### config.mk
export PLATFORM = asap7
export DESIGN_NAME = mm_share_arb
export DESIGN_NICKNAME = d
export VERILOG_FILES = /design/src/rtl/mm_share_arb.sv
export SDC_FILE = /design/constraint.sdc
export NUM_CORES = 1
export LEC_CHECK = 0
export ABC_CLOCK_PERIOD_IN_PS = 815
export BUFFER_PORTS_ARGS = -buffer_cell BUFx2_ASAP7_75t_R
export CAP_MARGIN = 20
export CORE_MARGIN = 2.5
export CORE_UTILIZATION = 55
export CORNER = BC
export DETAILED_ROUTE_END_ITERATION = 8
export GPL_TIMING_DRIVEN = 0
export PLACE_DENSITY = 0.85
export SLEW_MARGIN = 20
export SYNTH_ARGS = -nofsm -noshare
export SYNTH_HDL_FRONTEND = slang
export SYNTH_SLANG_ARGS = --single-unit
### constraint.sdc
# times in ps, capacitances in fF
create_clock -name clk -period 815 [get_ports clk]
set_input_delay 40.75 -clock clk [delete_from_list [all_inputs] [get_ports clk]]
set_output_delay 40.75 -clock clk [all_outputs]
set_load 5 [all_outputs]
### src/rtl/mm_share_arb.sv
// rtl/mm_share_arb.sv - round-robin share of one pipelined Montgomery multiplier between two requesters
module mm_share_arb #(
   parameter int DW     = 32,
   parameter int MM_LAT = 6,
   parameter int ID_W   = 4
) (
   input  logic            clk,
   input  logic            rstn,
   input  logic [1:0]      req_valid,
   output logic [1:0]      req_ready,
   input  logic [DW-1:0]   req_a0,
   input  logic [DW-1:0]   req_b0,
   input  logic [DW-1:0]   req_a1,
   input  logic [DW-1:0]   req_b1,
   input  logic [ID_W-1:0] req_id0,
   input  logic [ID_W-1:0] req_id1,
   output logic [DW-1:0]   mm_in1,
   output logic [DW-1:0]   mm_in2,
   output logic [DW-1:0]   mm_mu,
   output logic [DW-1:0]   mm_p,
   output logic [DW-1:0]   mm__p,
   input  logic [DW-1:0]   mm_out,
   output logic [1:0]      rsp_valid,
   output logic [DW-1:0]   rsp_data,
   output logic [ID_W-1:0] rsp_id,
   input  logic            cfg_we,
   input  logic [DW-1:0]   cfg_mu,
   input  logic [DW-1:0]   cfg_p,
   input  logic [DW-1:0]   cfg__p,
   output logic            cfg_busy,
   output logic            cfg_done
);

   localparam int DEPTH = MM_LAT + 1;
   localparam int CW    = $clog2(MM_LAT + 3);

   typedef enum logic [1:0] {S_RUN, S_DRAIN, S_LOAD} state_t;

   state_t          r_state;
   logic            r_last;
   logic [DW-1:0]   r_in1, r_in2;
   logic [DW-1:0]   r_mu, r_p, r_np;
   logic [DW-1:0]   r_sh_mu, r_sh_p, r_sh_np;
   logic [CW-1:0]   r_cnt;
   logic            r_tv  [DEPTH];
   logic            r_tr  [DEPTH];
   logic [ID_W-1:0] r_tid [DEPTH];

   logic [1:0]      w_grant;
   logic            w_issue;
   logic            w_sel;
   logic            w_rsp;
   logic [CW-1:0]   w_cnt_next;

   // grant: only in RUN, a same-cycle cfg_we wins; on contention the non-last requester wins
   always_comb begin
      w_grant = 2'b00;
      if (rstn && r_state == S_RUN && !cfg_we) begin
         case (req_valid)
            2'b01:   w_grant = 2'b01;
            2'b10:   w_grant = 2'b10;
            2'b11:   w_grant = r_last ? 2'b01 : 2'b10;
            default: w_grant = 2'b00;
         endcase
      end
   end

   assign w_issue   = |w_grant;
   assign w_sel     = w_grant[1];
   assign req_ready = w_grant;
   assign w_rsp     = r_tv[DEPTH-1];

   // in-flight count after this edge; a simultaneous issue and retire cancel
   always_comb begin
      w_cnt_next = r_cnt;
      case ({w_issue, w_rsp})
         2'b10:   w_cnt_next = r_cnt + CW'(1);
         2'b01:   w_cnt_next = r_cnt - CW'(1);
         default: w_cnt_next = r_cnt;
      endcase
   end

   // operand registers and round-robin pointer move only on a handshake
   always_ff @(posedge clk or negedge rstn) begin
      if (!rstn) begin
         r_in1  <= '0;
         r_in2  <= '0;
         r_last <= 1'b1;
      end else if (w_issue) begin
         r_in1  <= w_sel ? req_a1 : req_a0;
         r_in2  <= w_sel ? req_b1 : req_b0;
         r_last <= w_sel;
      end
   end

   // tag pipeline mirrors the multiplier latency plus the operand register stage
   always_ff @(posedge clk or negedge rstn) begin
      if (!rstn) begin
         for (int k = 0; k < DEPTH; k++) begin
            r_tv[k]  <= 1'b0;
            r_tr[k]  <= 1'b0;
            r_tid[k] <= '0;
         end
         r_cnt <= '0;
      end else begin
         r_tv[0]  <= w_issue;
         r_tr[0]  <= w_sel;
         r_tid[0] <= w_sel ? req_id1 : req_id0;
         for (int k = 1; k < DEPTH; k++) begin
            r_tv[k]  <= r_tv[k-1];
            r_tr[k]  <= r_tr[k-1];
            r_tid[k] <= r_tid[k-1];
         end
         r_cnt <= w_cnt_next;
      end
   end

   // constant reload: capture shadows, wait for the pipeline to empty, then swap in one LOAD cycle
   always_ff @(posedge clk or negedge rstn) begin
      if (!rstn) begin
         r_state <= S_RUN;
         r_sh_mu <= '0;
         r_sh_p  <= '0;
         r_sh_np <= '0;
         r_mu    <= '0;
         r_p     <= '0;
         r_np    <= '0;
      end else begin
         case (r_state)
            S_RUN: begin
               if (cfg_we) begin
                  r_sh_mu <= cfg_mu;
                  r_sh_p  <= cfg_p;
                  r_sh_np <= cfg__p;
                  r_state <= S_DRAIN;
               end
            end
            S_DRAIN: begin
               // looking at the next count lets LOAD follow the last result directly
               if (w_cnt_next == '0) r_state <= S_LOAD;
            end
            S_LOAD: begin
               r_mu    <= r_sh_mu;
               r_p     <= r_sh_p;
               r_np    <= r_sh_np;
               r_state <= S_RUN;
            end
            default: r_state <= S_RUN;
         endcase
      end
   end

   assign mm_in1    = r_in1;
   assign mm_in2    = r_in2;
   assign mm_mu     = r_mu;
   assign mm_p      = r_p;
   assign mm__p     = r_np;
   assign rsp_valid = w_rsp ? (r_tr[DEPTH-1] ? 2'b10 : 2'b01) : 2'b00;
   assign rsp_id    = w_rsp ? r_tid[DEPTH-1] : '0;
   assign rsp_data  = mm_out;
   assign cfg_busy  = (r_state != S_RUN);
   assign cfg_done  = (r_state == S_LOAD);

endmodule

Word-level counts from Yosys, hierarchy flattened
Index checks and enable logic that the tools add are counted.
{"block": "word_totals", "reg_bits": 305, "inputBits": 269, "out_inout_bits": 202}
{"block": "op_classes", "add_sub_neg": 2, "eq_ne": 9, "mux": 13, "n_reduce_logical": 9}
{"op": "2-to-1 mux 32 bit", "count": 2}
{"op": "2-to-1 mux 2 bit", "count": 6}
{"op": "== test 2 bit, second input constant", "count": 4}
{"op": "2-to-1 mux 4 bit", "count": 2}
{"op": "case mux 4 bit (2 select lines)", "count": 1}
{"op": "== test 2 x 1 -> 1 bit, second input constant", "count": 3}
{"op": "case mux 2 bit (3 select lines)", "count": 1}
{"op": "adder 4 x 1 -> 4 bit, second input constant", "count": 1}
{"op": "zero test 4 bit", "count": 1}
{"op": "!= test 2 bit, second input constant", "count": 2}
{"op": "case mux 2 bit (2 select lines)", "count": 1}
{"op": "AND reduction 2 bit", "count": 2}
{"op": "subtractor 4 x 1 -> 4 bit, second input constant", "count": 1}
{"op": "logical AND 1 bit", "count": 2}
{"op": "zero test 2 bit", "count": 1}
{"op": "nonzero test 2 bit", "count": 1}
{"op": "OR reduction 2 bit", "count": 1}
{"op": "zero test 1 bit", "count": 1}

Depth between registers and ports, before layout
Gate-level depths: netlist (run 1).
{"block": "logic_depth", "depth_word": 10, "depth_mapped": 13}

Least setup slack after synthesis (run 1)
OpenSTA, ideal clock, no wires.
{"block": "synth_timing", "kind": "register to register", "startpoint": "reg r_state[0]", "endpoint": "reg r_state[1]", "arrival_time_ps": 335.5, "required_time_ps": 799.6, "path_slack_ps": 464.1, "path_stages_with_launch": 13, "n_path_buf": 3, "synth_period_minus_slack_ps": 350.9, "path_cell_list": "DFFASRHQNx1 NAND2x2 OR4x1 BUFx3 BUFx2 BUFx2 AND2x2 FAx1 XNOR2x2 OR4x1 OA211x2 OR4x1 NOR3x1"}
{"block": "synth_between", "elab_chain_cells": 10}
{"item": "from (decl)", "line_no": "39", "source": "state_t r_state;"}
{"item": "from (signal assigned)", "line_no": "121", "source": "r_state <= S_RUN;"}
{"item": "from (signal assigned)", "line_no": "135", "source": "r_state <= S_DRAIN;"}
{"item": "from (signal assigned)", "line_no": "140", "source": "if (w_cnt_next == '0) r_state <= S_LOAD;"}
{"item": "zero test 2 bit", "line_no": "58, 129"}
{"item": "logical AND 1 bit (2 in a row)", "line_no": "58", "source": "if (rstn && r_state == S_RUN && !cfg_we) begin"}
{"item": "2-to-1 mux 2 bit", "line_no": "58"}
{"item": "OR reduction 2 bit", "line_no": "68", "source": "assign w_issue = |w_grant;"}
{"item": "== test 2 x 1 -> 1 bit or == test 2 bit (tied branches)", "line_no": "76", "source": "case ({w_issue, w_rsp})"}
{"item": "case mux 4 bit (2 select lines)", "line_no": "76"}
{"item": "zero test 4 bit", "line_no": "140"}
{"item": "!= test 2 bit (no source line)"}
{"item": "AND reduction 2 bit (no source line)"}
Parallel ways exist; a longest one is shown, timed or not.
A chain may end at the register's enable or synchronous reset.

Worst setup path after layout (run 1)
{"block": "layout_timing", "startpoint": "in rstn", "endpoint": "reg r_state[1]"}
{"block": "layout_between", "elab_chain_cells": 9}
{"item": "from (decl)", "line_no": "8", "source": "input logic rstn,"}
{"item": "logical AND 1 bit (*) (2 in a row)", "line_no": "58"}
{"item": "2-to-1 mux 2 bit (*)", "line_no": "58"}
{"item": "OR reduction 2 bit (*)", "line_no": "68"}
{"item": "== test 2 x 1 -> 1 bit or == test 2 bit (tied branches)", "line_no": "76"}
{"item": "case mux 4 bit (2 select lines) (*)", "line_no": "76"}
{"item": "zero test 4 bit (*)", "line_no": "140"}
{"item": "!= test 2 bit (no source line) (*)"}
{"item": "AND reduction 2 bit (no source line) (*)"}
{"item": "to (signal assigned)", "line_no": "140"}
{"item": "to (signal assigned)", "line_no": "146", "source": "r_state <= S_RUN;"}
{"item": "to (signal assigned)", "line_no": "148", "source": "default: r_state <= S_RUN;"}
Every way passes the cells marked *; elsewhere a longest branch is shown, timed or not.

==> flow_summary_export.csv, run 1 <==
group,metric,value,unit
global_route,m4_usage,8.115,%
worst_setup_path,cp_top_family,"buffers and inverters",
global_route,grt_pass1_wl,8933,um
drt,dr.pass1.iters,4,
timing,min_period,374.4,ps
clocking,path_clk_slew,11,ps
yosys,synth_top_area_share,58.73,%
yosys,ys.flop_type,"DFFASRHQNx1",
worst_setup_path,startpoint_type,"input pin",
worst_hold_path,hp-class,"in2reg",
global_route,grt_max_degree,101,
worst_setup_path,max_stage_delay,33,ps
timing,clock_skew,4.288,ps
layout,finalNetCount,2581,
clocking,worstSkewPairLatency,70,ps
drt,drt_iter0_markers,405,
drt,drc,0,
timing,drv_slew,0,
global_route,grt.total_usage,12.55,%
timing,fmax,2.671,GHz
timing,setup_violations,0,
power_and_ir_drop,leakage,0.1333,uW
global_route,grt_pass1_vias,15420,
clocking,cts_resized,0,
floorplanning,die-height,23.92,um
layout,instances_no_fill,2475,
timing,tns,0,ps
yosys,synth_area,196.9,um^2
floorplanning,die_w,23.92,um
worst_setup_path,path_max_fanout,88,
worst_setup_path,crit_slowest_cell,"XNOR2x2",
drt,wire_per_inst,2.478,um
worst_setup_path,crit_buf_inv,8,
floorplanning,die-area,572.1,um^2
yosys,ys_seq_area_share,58.73,%
yosys,synth.top_cells.by_area,"DFFASRHQNx1 59%, OA21x2 8.4%, INVx1 4.6%",
worst_setup_path,crit_chain,"BUFx2 > BUFx2 > BUFx8 > BUFx16f > INVx1 > OR4x1 > BUFx3 > BUFx2 > BUFx2 > AND2x2 > FAx1 > XNOR2x2 > OR4x1 > OA211x2 > OR4x1 > NOR3x1",
layout,antenna_cells,0,
clocking,post-cts-setup-buffers,0,
drt,routed_via_density,6.607,
layout,fillers,1474,
global_route,grt_overflow,0,
power_and_ir_drop,powerDensity,9410,nW/um^2
worst_setup_path,arrival,427,ps
clocking,cts_tree,"done",
layout,drive_above_1_share,45.53,%
worst_setup_path,critPathKind,"in2reg",
placement,gp_congestion,0.5949,
placement,dp_hpwl,4426,um
clocking,root_buffer,"BUFx4",
global_route,busiest_layer,"M3",
drt,dr_wl_m3,2875,um
timing,rsz0062_at_grt,"no",
worst_setup_path,critPathRequiredTime,867,ps
worst_setup_path,endpoint_kind,"flop",
placement,dp_cells,2204,
floorplanning,num_rows,69,
worst_setup_path,cp_common_cell,"BUFx2",
drt,postRouteAntennaNets,0,
timing,finalCritPeriodShare,45.94,%
timing,relSlewSlack,16.00,%
global_route,m2_usage,22.35,%
yosys,ys_top_cells_by_count,"305 x DFFASRHQNx1, 207 x INVx1, 162 x OA21x2",
yosys,synth.distinct_cells,23,
timing,hold_violations,0,
drt,num_vias,16350,
layout,multi_input_area,63.83,um^2
power_and_ir_drop,power,2568,uW
yosys,yosysWarnings,1,
yosys,synth_largest_area_cell,"DFFASRHQNx1",
status,status,"finished, final reports clean",
yosys,yosysMostFrequentCell,"DFFASRHQNx1",
global_route,use_m3,25.55,%
yosys,synth-seq-cells,305,
yosys,synth_cells,1321,
layout,area_growth,38.64,%
floorplanning,num_io_pins,471,
clocking,cts_buffers,36,
flow_run,cap_violations,0,
timing,tightest_slew,268.8,ps
placement,io_buffers,438,
power_and_ir_drop,ir_drop,2.687,mV
drt,dr_wl_m4,1161,um
floorplanning,start_util,56.07,%
drt,drt-total-wl,6134,um
clocking,hold_buffers,207,
drt,m2Wirelength,1552,um
clocking,cts_sinks,305,
layout,ff_latch_area,115.6,um^2
yosys,syn_avg_cell_area,0.1490,um^2
floorplanning,core_area,351.1,um^2
clocking,cts_max_level,2,
clocking,cts_buffer_depth,3,
yosys,ys_async_sr_fraction,100.0,%
## cells by family after synthesis
| logic type | after synthesis | share of synthesized area (%) |
|---|---|---|
| AO/OA/AOI/OAI | 268 | 13.17 |
| flip-flops | 305 | 58.73 |
| other | 1 | 0.02222 |
| XOR/XNOR | 4 | 0.3259 |
| AND/OR/NAND/NOR | 421 | 18.83 |
| buffers and inverters | 321 | 8.828 |
| adder cells (fa/ha/maj) | 1 | 0.1037 |
## cells in the final DEF, fill, tap and decap left out, types with 3 or more instances in the layout
master       instances
OA21x2             162
DFFASRHQNx1        305
BUFx4                5
XNOR2x2              4
AND2x2              68
BUFx16f              3
AND3x1              73
AO21x1             102
BUFx2              761
NAND2x1            102
NOR2x1             102
OR3x1               67
OR4x1                4
BUFx12               6
TIEHIx1            305
INVx1              207
BUFx8               45
## through the flow
step,utilization (%),setup WS [ps],hold slack [ps],cell area (um^2)
2_1_floorplan,-,464.1,14.96,210.2
3_3_place_gp,70.10,29.00,31.11,246.1
3_5_place_dp,70.40,392.0,31.16,247.2
4_1_cts,77.74,445.7,0.6032,272.9
5_1_grt,77.74,428.1,0.5722,272.9
6_report,77.74,440.6,4.862,272.9
## path summary, 6_finish.rpt
path                                 start         end  cells after the start  slack [ps]
worst max-delay path                  rstn  r_state[1]                     16         441
worst min-delay path            req_id1[1]   r_tid[25]                      4           5
worst max register to register  r_state[0]  r_state[1]                     12         445
worst min register to register     r_tr[2]     r_tr[1]                      1          30
max in group asynchronous             rstn      r_last                      4         677
min in group asynchronous             rstn   mm_mu[21]                      4          12
## power by group
part	switching [uW]	leakage, uW	internal (uW)	total, uW
clock	203	0.00930	333	536
sequential	131	0.0349	857	988
combinational	590	0.0891	454	1040
## cell type report
| class | instances | area share [%] |
|---|---|---|
| sequential | 305 | 42.36 |
| tap | 138 | 1.474 |
| inverter | 208 | 3.339 |
| tie | 305 | 4.888 |
| multi-input combinational | 694 | 23.39 |
| clock buffer | 62 | 3.841 |
| clock inverter | 2 | 0.06410 |
| buffer | 113 | 3.029 |
| timing repair buffer | 648 | 17.62 |
## worst min-delay path: stages
cell and delay, ps:
BUFx2 10, AND3x1 10, AO21x1 13, BUFx2 13
## registers in the layout (all words and copies together), names as in the netlist
signal / count
r_state: 2
r_tr: 7
mm_in2: 32
w_rsp: 1
r_cnt: 4
r_tid: 28
mm__p: 32
mm_in1: 32
mm_mu: 32
r_sh_p: 32
r_sh_mu: 32
r_sh_np: 32
mm_p: 32
r_last: 1
r_tv: 6
## metal layers
metal,vias up,part of all wire [%]
M4,350,19
M2,8581,25
M7,-,0
M5,2,8.9
M6,2,0
M3,1656,47
M1,5762,-
Power figures use the tool's default switching activity.
==> run 2: changes to the inputs <==
--- a/config.mk
+++ b/config.mk
@@ -5,15 +5,15 @@
 export SDC_FILE = /design/constraint.sdc
 export NUM_CORES = 1
 export LEC_CHECK = 0
-export ABC_CLOCK_PERIOD_IN_PS = 815
+export ABC_CLOCK_PERIOD_IN_PS = 380
 export BUFFER_PORTS_ARGS = -buffer_cell BUFx2_ASAP7_75t_R
 export CAP_MARGIN = 20
 export CORE_MARGIN = 2.5
-export CORE_UTILIZATION = 55
+export CORE_UTILIZATION = 53
 export CORNER = BC
 export DETAILED_ROUTE_END_ITERATION = 8
 export GPL_TIMING_DRIVEN = 0
-export PLACE_DENSITY = 0.85
+export PLACE_DENSITY = 0.82
 export SLEW_MARGIN = 20
 export SYNTH_ARGS = -nofsm -noshare
 export SYNTH_HDL_FRONTEND = slang
==> constraint.sdc (replaced) <==
# times in ps, capacitances in fF
create_clock -name clk -period 380 [get_ports clk]
set_input_delay 19 -clock clk [delete_from_list [all_inputs] [get_ports clk]]
set_output_delay 19 -clock clk [all_outputs]
set_load 5 [all_outputs]
==> run 2 against run 1 <==
Against the previous run: register-to-register slack worse by 400 ps; worst hold slack worse by 3.8 ps; non-clock buffer count is 460 higher; utilization is 6.5 points higher; sequential share of layout area down 4.6 points; flip-flop and latch count stayed put; cell area rose by 12%; global-route usage up 0.32 points; worst setup slack got worse by 430 ps.
==> flow_summary_export.csv, run 2 (synthesis gave the netlist of run 1 again) <==
group,metric,value,unit
status,status,"finished, final reports clean",
placement,dpl_cell_area,247.2,um^2
timing,finalCritPeriodShare,97.15,%
clocking,cts_sinks,305,
layout,final_cell_mix,"1218 x BUFx2, 305 x DFFASRHQNx1, 305 x TIEHIx1",
layout,final_util,84.23,%
flow_run,cap_violations,0,
floorplanning,num_rows,70,
clocking,path_clk_slew,12,ps
power_and_ir_drop,clock_power_share,18.5,%
floorplanning,die-area,589.2,um^2
clocking,cts_buffers,35,
drt,drt_iter0_markers,546,
worst_setup_path,endpoint_kind,"flop",
global_route,grt_overflow,0,
power_and_ir_drop,sw_frac_of_total,36.71,%
layout,antenna_cells,0,
power_and_ir_drop,p_sw,2209,uW
layout,finalNetCount,3040,
clocking,root_buffer,"BUFx4",
timing,relSlewSlack,19.50,%
placement,dp_hpwl,4382,um
worst_setup_path,startpoint_type,"input pin",
clocking,cts_tree,"done",
floorplanning,core_area,363.3,um^2
drt,drc,0,
clocking,cts_max_level,2,
timing,tns,0,ps
power_and_ir_drop,seq_power_share,35.6,%
layout,drive_above_1_share,54.42,%
worst_setup_path,cp_common_cell,"OR4x1",
timing,fmax,2.709,GHz
drt,dr.pass1.iters,4,
floorplanning,die_w,24.27,um
worst_setup_path,path_max_fanout,88,
timing,tightest_slew,257.6,ps
drt,num_vias,19720,
timing,min_period,369.2,ps
layout,final_common_cell,"BUFx2",
power_and_ir_drop,leakage,0.1567,uW
placement,gp_congestion,0.5977,
global_route,grt_pass1_wl,9581,um
drt,drt-total-wl,7717,um
drt,routed_via_density,6.722,
layout,design_area,306.0,um^2
worst_setup_path,arrival,425,ps
layout,fillers,1111,
clocking,cts_buffer_depth,3,
timing,clock_skew,6.306,ps
power_and_ir_drop,ir_drop,5.834,mV
floorplanning,num_io_pins,471,
power_and_ir_drop,power_frac_comb,45.9,%
timing,drv_slew,0,
power_and_ir_drop,p_int,3808,uW
floorplanning,die-height,24.27,um
global_route,grt_max_degree,89,
worst_setup_path,crit_slowest_cell,"OR4x1",
power_and_ir_drop,powerDensity,19660,nW/um^2
timing,hold_violations,0,
global_route,grt_pass1_vias,16890,
worst_setup_path,crit_chain,"BUFx2 > BUFx2 > BUFx8 > BUFx24 > BUFx16f > INVx1 > OR4x1 > BUFx3 > BUFx4f > AND2x2 > FAx1 > XNOR2x2 > OR4x1 > OA211x2 > OR4x1 > NOR3x1",
global_route,grt.total_usage,12.87,%
drt,wire_per_inst,2.631,um
worst_setup_path,critPathKind,"in2reg",
clocking,worstSkewPairLatency,72,ps
power_and_ir_drop,power,6017,uW
floorplanning,start_util,54.19,%
layout,area_growth,55.44,%
placement,io_buffers,438,
worst_setup_path,max_stage_delay,32,ps
drt,postRouteAntennaNets,0,
worst_setup_path,critPathRequiredTime,435,ps
timing,setup_violations,0,
worst_hold_path,hp-class,"in2async",
==> run 2: power by group through the flow <==
stage | Sequential (uW) | Clock, uW | Combinational (uW)
2_1_floorplan | 2100 | 0 | 1590
3_3_place_gp | 2140 | 0 | 2140
3_5_place_dp | 2130 | 0 | 2160
4_1_cts | 2100 | 1090 | 2560
5_1_grt | 2160 | 1150 | 2840
6_report | 2140 | 1110 | 2760
==> run 2: layout make-up <==
cell class	instances	area (um^2)	area share [%]
clock inverter	2	0.2041	0.06670
buffer	112	8.238	2.692
sequential	305	115.6	37.78
tie	305	13.34	4.359
timing repair buffer	1109	81.84	26.74
clock buffer	58	9.754	3.187
tap	140	4.082	1.334
inverter	208	9.113	2.978
multi-input combinational	694	63.83	20.86
==> run 2: layer usage <==
layer  vias up  routed length [um]  global-route usage, %
M7           -                   5                      0
M5           2                 689                  6.091
M1        6677                   -                      -
M6           2                   1                      0
M2       10070                1836                  23.06
M3        2516                3708                  26.77
M4         453                1476                  7.389
==> run 2: path summary, 6_finish.rpt <==
check | from | endpoint | slack [ps] | cells past startpoint
worst max register to register | r_state[0] | r_state[1] | 44 | 11
worst max-delay path | rstn | r_state[1] | 11 | 16
worst min-delay path | rstn | r_sh_mu[10] | 1 | 4
worst min register to register | r_tid[5] | r_tid[1] | 30 | 1
max in group asynchronous | rstn | r_last | 228 | 5
min in group clk | req_a0[23] | mm_in1[23] | 4 | 5
==> run 2: through the flow <==
| stage | cells | hold WS, ps | setup slack, ps |
|---|---|---|---|
| after detailed placement | 2206 | 22.43 | -90.73 |
| after global placement | 2203 | 31.17 | -390.2 |
| after global routing | 2933 | -0.3523 | -8.110 |
| final | 2933 | 1.101 | 10.81 |
| after CTS | 2723 | -53.13 | 0.2428 |
| after floorplan | 1625 | -6.792 | 29.11 |
==> run 2: what timing repair did <==
action / 4_1_cts / 5_1_grt
gates resized for setup: 1 / 2
setup buffers: 0 / 2
pin swaps: 0 / 1
cloned: 1 / 0
endpoints found under the setup margin: 2 / 2
hold buffers: 457 / 209
endpoints found under the hold margin: 381 / 244
==> run 2: critical path: cells and delay by family <==
family,cells,cell delay (ps)
AO/OA/AOI/OAI,1,26
XOR/XNOR,1,32
buffers and inverters,8,143
adder cells (fa/ha/maj),1,22
AND/OR/NAND/NOR,5,120
==> run 3: changes to the inputs <==
--- a/config.mk
+++ b/config.mk
@@ -5,6 +5,7 @@
 export SDC_FILE = /design/constraint.sdc
 export NUM_CORES = 1
 export LEC_CHECK = 0
+export ABC_AREA = 1
 export ABC_CLOCK_PERIOD_IN_PS = 380
 export BUFFER_PORTS_ARGS = -buffer_cell BUFx2_ASAP7_75t_R
 export CAP_MARGIN = 20
==> run 3 against run 2 <==
Against the previous run: worst hold slack gained 0.48 ps; register-to-register slack gained 67 ps; critical path depth fell by 5; combinational power fell by 89%; wire length is 3.3% lower; non-clock buffer count rose by 4; final cell count rose by 0.31%; critical path type is now in2out.
==> flow_summary_export.csv, run 3 <==
group,metric,value,unit
status,status,"finished, final reports clean",
power_and_ir_drop,ir_drop,3.374,mV
worst_setup_path,startpoint_type,"input pin",
worst_setup_path,endpoint_kind,"output port",
layout,area_growth,54.63,%
clocking,cts_resized,0,
worst_setup_path,r2r_setup_slack,111,ps
worst_setup_path,r2r_end,"r_state[1]",
timing,fmax,3.208,GHz
drt,drt-total-wl,7459,um
timing,rsz0062_at_grt,"no",
timing,tns,0,ps
placement,dpl_cell_area,248.7,um^2
floorplanning,num_rows,70,
floorplanning,die_w,24.34,um
clocking,worstSkewPairLatency,70,ps
timing,min_period,311.7,ps
clocking,cts_buffer_depth,3,
layout,final_cell_mix,"1230 x BUFx2, 305 x DFFASRHQNx1, 305 x TIEHIx1",
layout,drive_above_1_share,53.10,%
yosys,synth_largest_area_cell,"DFFASRHQNx1",
yosys,synth-seq-cells,305,
yosys,ys_top_cells_by_count,"305 x DFFASRHQNx1, 212 x INVx1, 202 x NAND2x1",
global_route,grt_pass1_wl,9206,um
global_route,grt_max_degree,111,
timing,setup_violations,0,
worst_setup_path,critPathKind,"in2out",
clocking,cts_tree,"done",
yosys,synth_cells,1326,
yosys,ys_async_sr_fraction,100.0,%
timing,finalCritPeriodShare,82.02,%
drt,dr.pass1.iters,4,
drt,num_vias,19390,
floorplanning,die-area,592.3,um^2
clocking,cts_sinks,305,
yosys,ys.flop_type,"DFFASRHQNx1",
yosys,synth.distinct_cells,26,
layout,design_area,306.5,um^2
worst_hold_path,hp-class,"in2async",
drt,wire_per_inst,2.535,um
yosys,syn_avg_cell_area,0.1495,um^2
global_route,grt.total_usage,12.21,%
floorplanning,num_io_pins,471,
worst_setup_path,path_max_fanout,80,
power_and_ir_drop,power,2179,uW
global_route,grt_overflow,0,
clocking,root_buffer,"BUFx4",
floorplanning,core_area,364.4,um^2
power_and_ir_drop,leakage,0.1838,uW
power_and_ir_drop,powerDensity,7110,nW/um^2
layout,final_common_cell,"BUFx2",
drt,routed_via_density,6.592,
placement,dp_hpwl,4395,um
layout,final_util,84.12,%
timing,clock_skew,5.679,ps
floorplanning,start_util,54.40,%
yosys,synth_top_area_share,58.33,%
layout,fillers,1216,
drt,drt_iter0_markers,491,
drt,postRouteAntennaNets,0,
layout,finalNetCount,3052,
timing,relSlewSlack,35.62,%
yosys,synth.top_cells.by_area,"DFFASRHQNx1 58%, OA21x2 9.9%, NAND2x1 8.9%",
placement,gp_congestion,0.6230,
timing,drv_slew,0,
clocking,cts_max_level,2,
timing,tightest_slew,206.0,ps
global_route,grt_pass1_vias,16620,
yosys,yosysMostFrequentCell,"DFFASRHQNx1",
timing,hold_violations,0,
worst_setup_path,arrival,293,ps
yosys,synth_area,198.2,um^2
yosys,yosysWarnings,1,
yosys,ys_seq_area_share,58.33,%
worst_setup_path,critPathRequiredTime,361,ps
floorplanning,die-height,24.34,um
clocking,cts_buffers,35,
worst_setup_path,r2r_cells,11,
worst_setup_path,r2r-start,"r_state[0]",
clocking,path_clk_slew,11,ps
worst_setup_path,startpoint,"rstn",
flow_run,cap_violations,0,
layout,antenna_cells,0,
placement,io_buffers,438,
drt,drc,0,
-- run 3: layout make-up --
cell class	count	area [um^2]	area share, %
Clock inverter	2	0.1458	0.04757
Tie cell	305	13.34	4.353
Buffer	110	8.048	2.626
Tap cell	140	4.082	1.332
Inverter	214	9.390	3.063
Sequential cell	305	115.6	37.72
Clock buffer	55	8.515	2.778
Multi-Input combinational cell	696	65.11	21.24
Timing Repair Buffer	1115	82.25	26.83
-- run 3: repair_timing --
| item | CTS | global route |
|---|---|---|
| hold buffers | 456 | 218 |
| setup buffers | 0 | 0 |
| hold endpoints to repair | 272 | 128 |
-- run 3: per-stage QoR --
stage                     setup WS (ps)  hold WS, ps  instances
after floorplan                   130.7       -6.792       1630
after global placement           -334.0        30.99       2208
after detailed placement          47.94        27.00       2211
after CTS                         101.3       -25.25       2724
after global routing              65.30       0.7471       2942
final                             68.32        1.585       2942
-- run 3: per-layer routing --
| layer | GRT usage (%) | up-vias | wire [um] |
|---|---|---|---|
| M7 | 0 | - | 0 |
| M6 | 0 | 0 | 3 |
| M5 | 3.967 | 10 | 516 |
| M4 | 9.327 | 402 | 1482 |
| M3 | 24.54 | 2306 | 3586 |
| M2 | 22.38 | 9991 | 1869 |
| M1 | - | 6684 | - |
-- run 3: worst max-delay path, stage by stage --
cell	delay, ps
BUFx2	11
BUFx2	12
BUFx2	13
BUFx8	18
BUFx16f	19
NAND2x1	37
NOR2x2	22
BUFx2	31
BUFx2	29
AND3x1	16
BUFx2	20
-- run 3: worst max-delay path by stage --
stage / slack [ps] / depth (start not counted) / endpoint
3_5_place_dp: 48 / 13 / r_state[1]
5_1_grt: 65 / 11 / req_ready[0]
3_3_place_gp: -334 / 12 / r_state[1]
2_1_floorplan: 131 / 11 / r_state[0]
4_1_cts: 101 / 6 / req_ready[0]
6_report: 68 / 11 / req_ready[0]
-- run 3: logic make-up after synthesis --
group	Yosys count	share of synthesized area (%)
adder cells (fa/ha/maj)	1	0.1030
XOR/XNOR	3	0.2501
AO/OA/AOI/OAI	333	16.26
AND/OR/NAND/NOR	359	16.24
buffers and inverters	324	8.797
other	1	0.02207
flip-flops	305	58.33
-- run 3: power breakdown --
| group | switching (uW) | total (uW) | leakage (uW) | internal [uW] |
|---|---|---|---|---|
| clock | 425 | 991 | 0.00735 | 566 |
| sequential | 1.96 | 893 | 0.0359 | 891 |
| combinational | 138 | 296 | 0.141 | 157 |
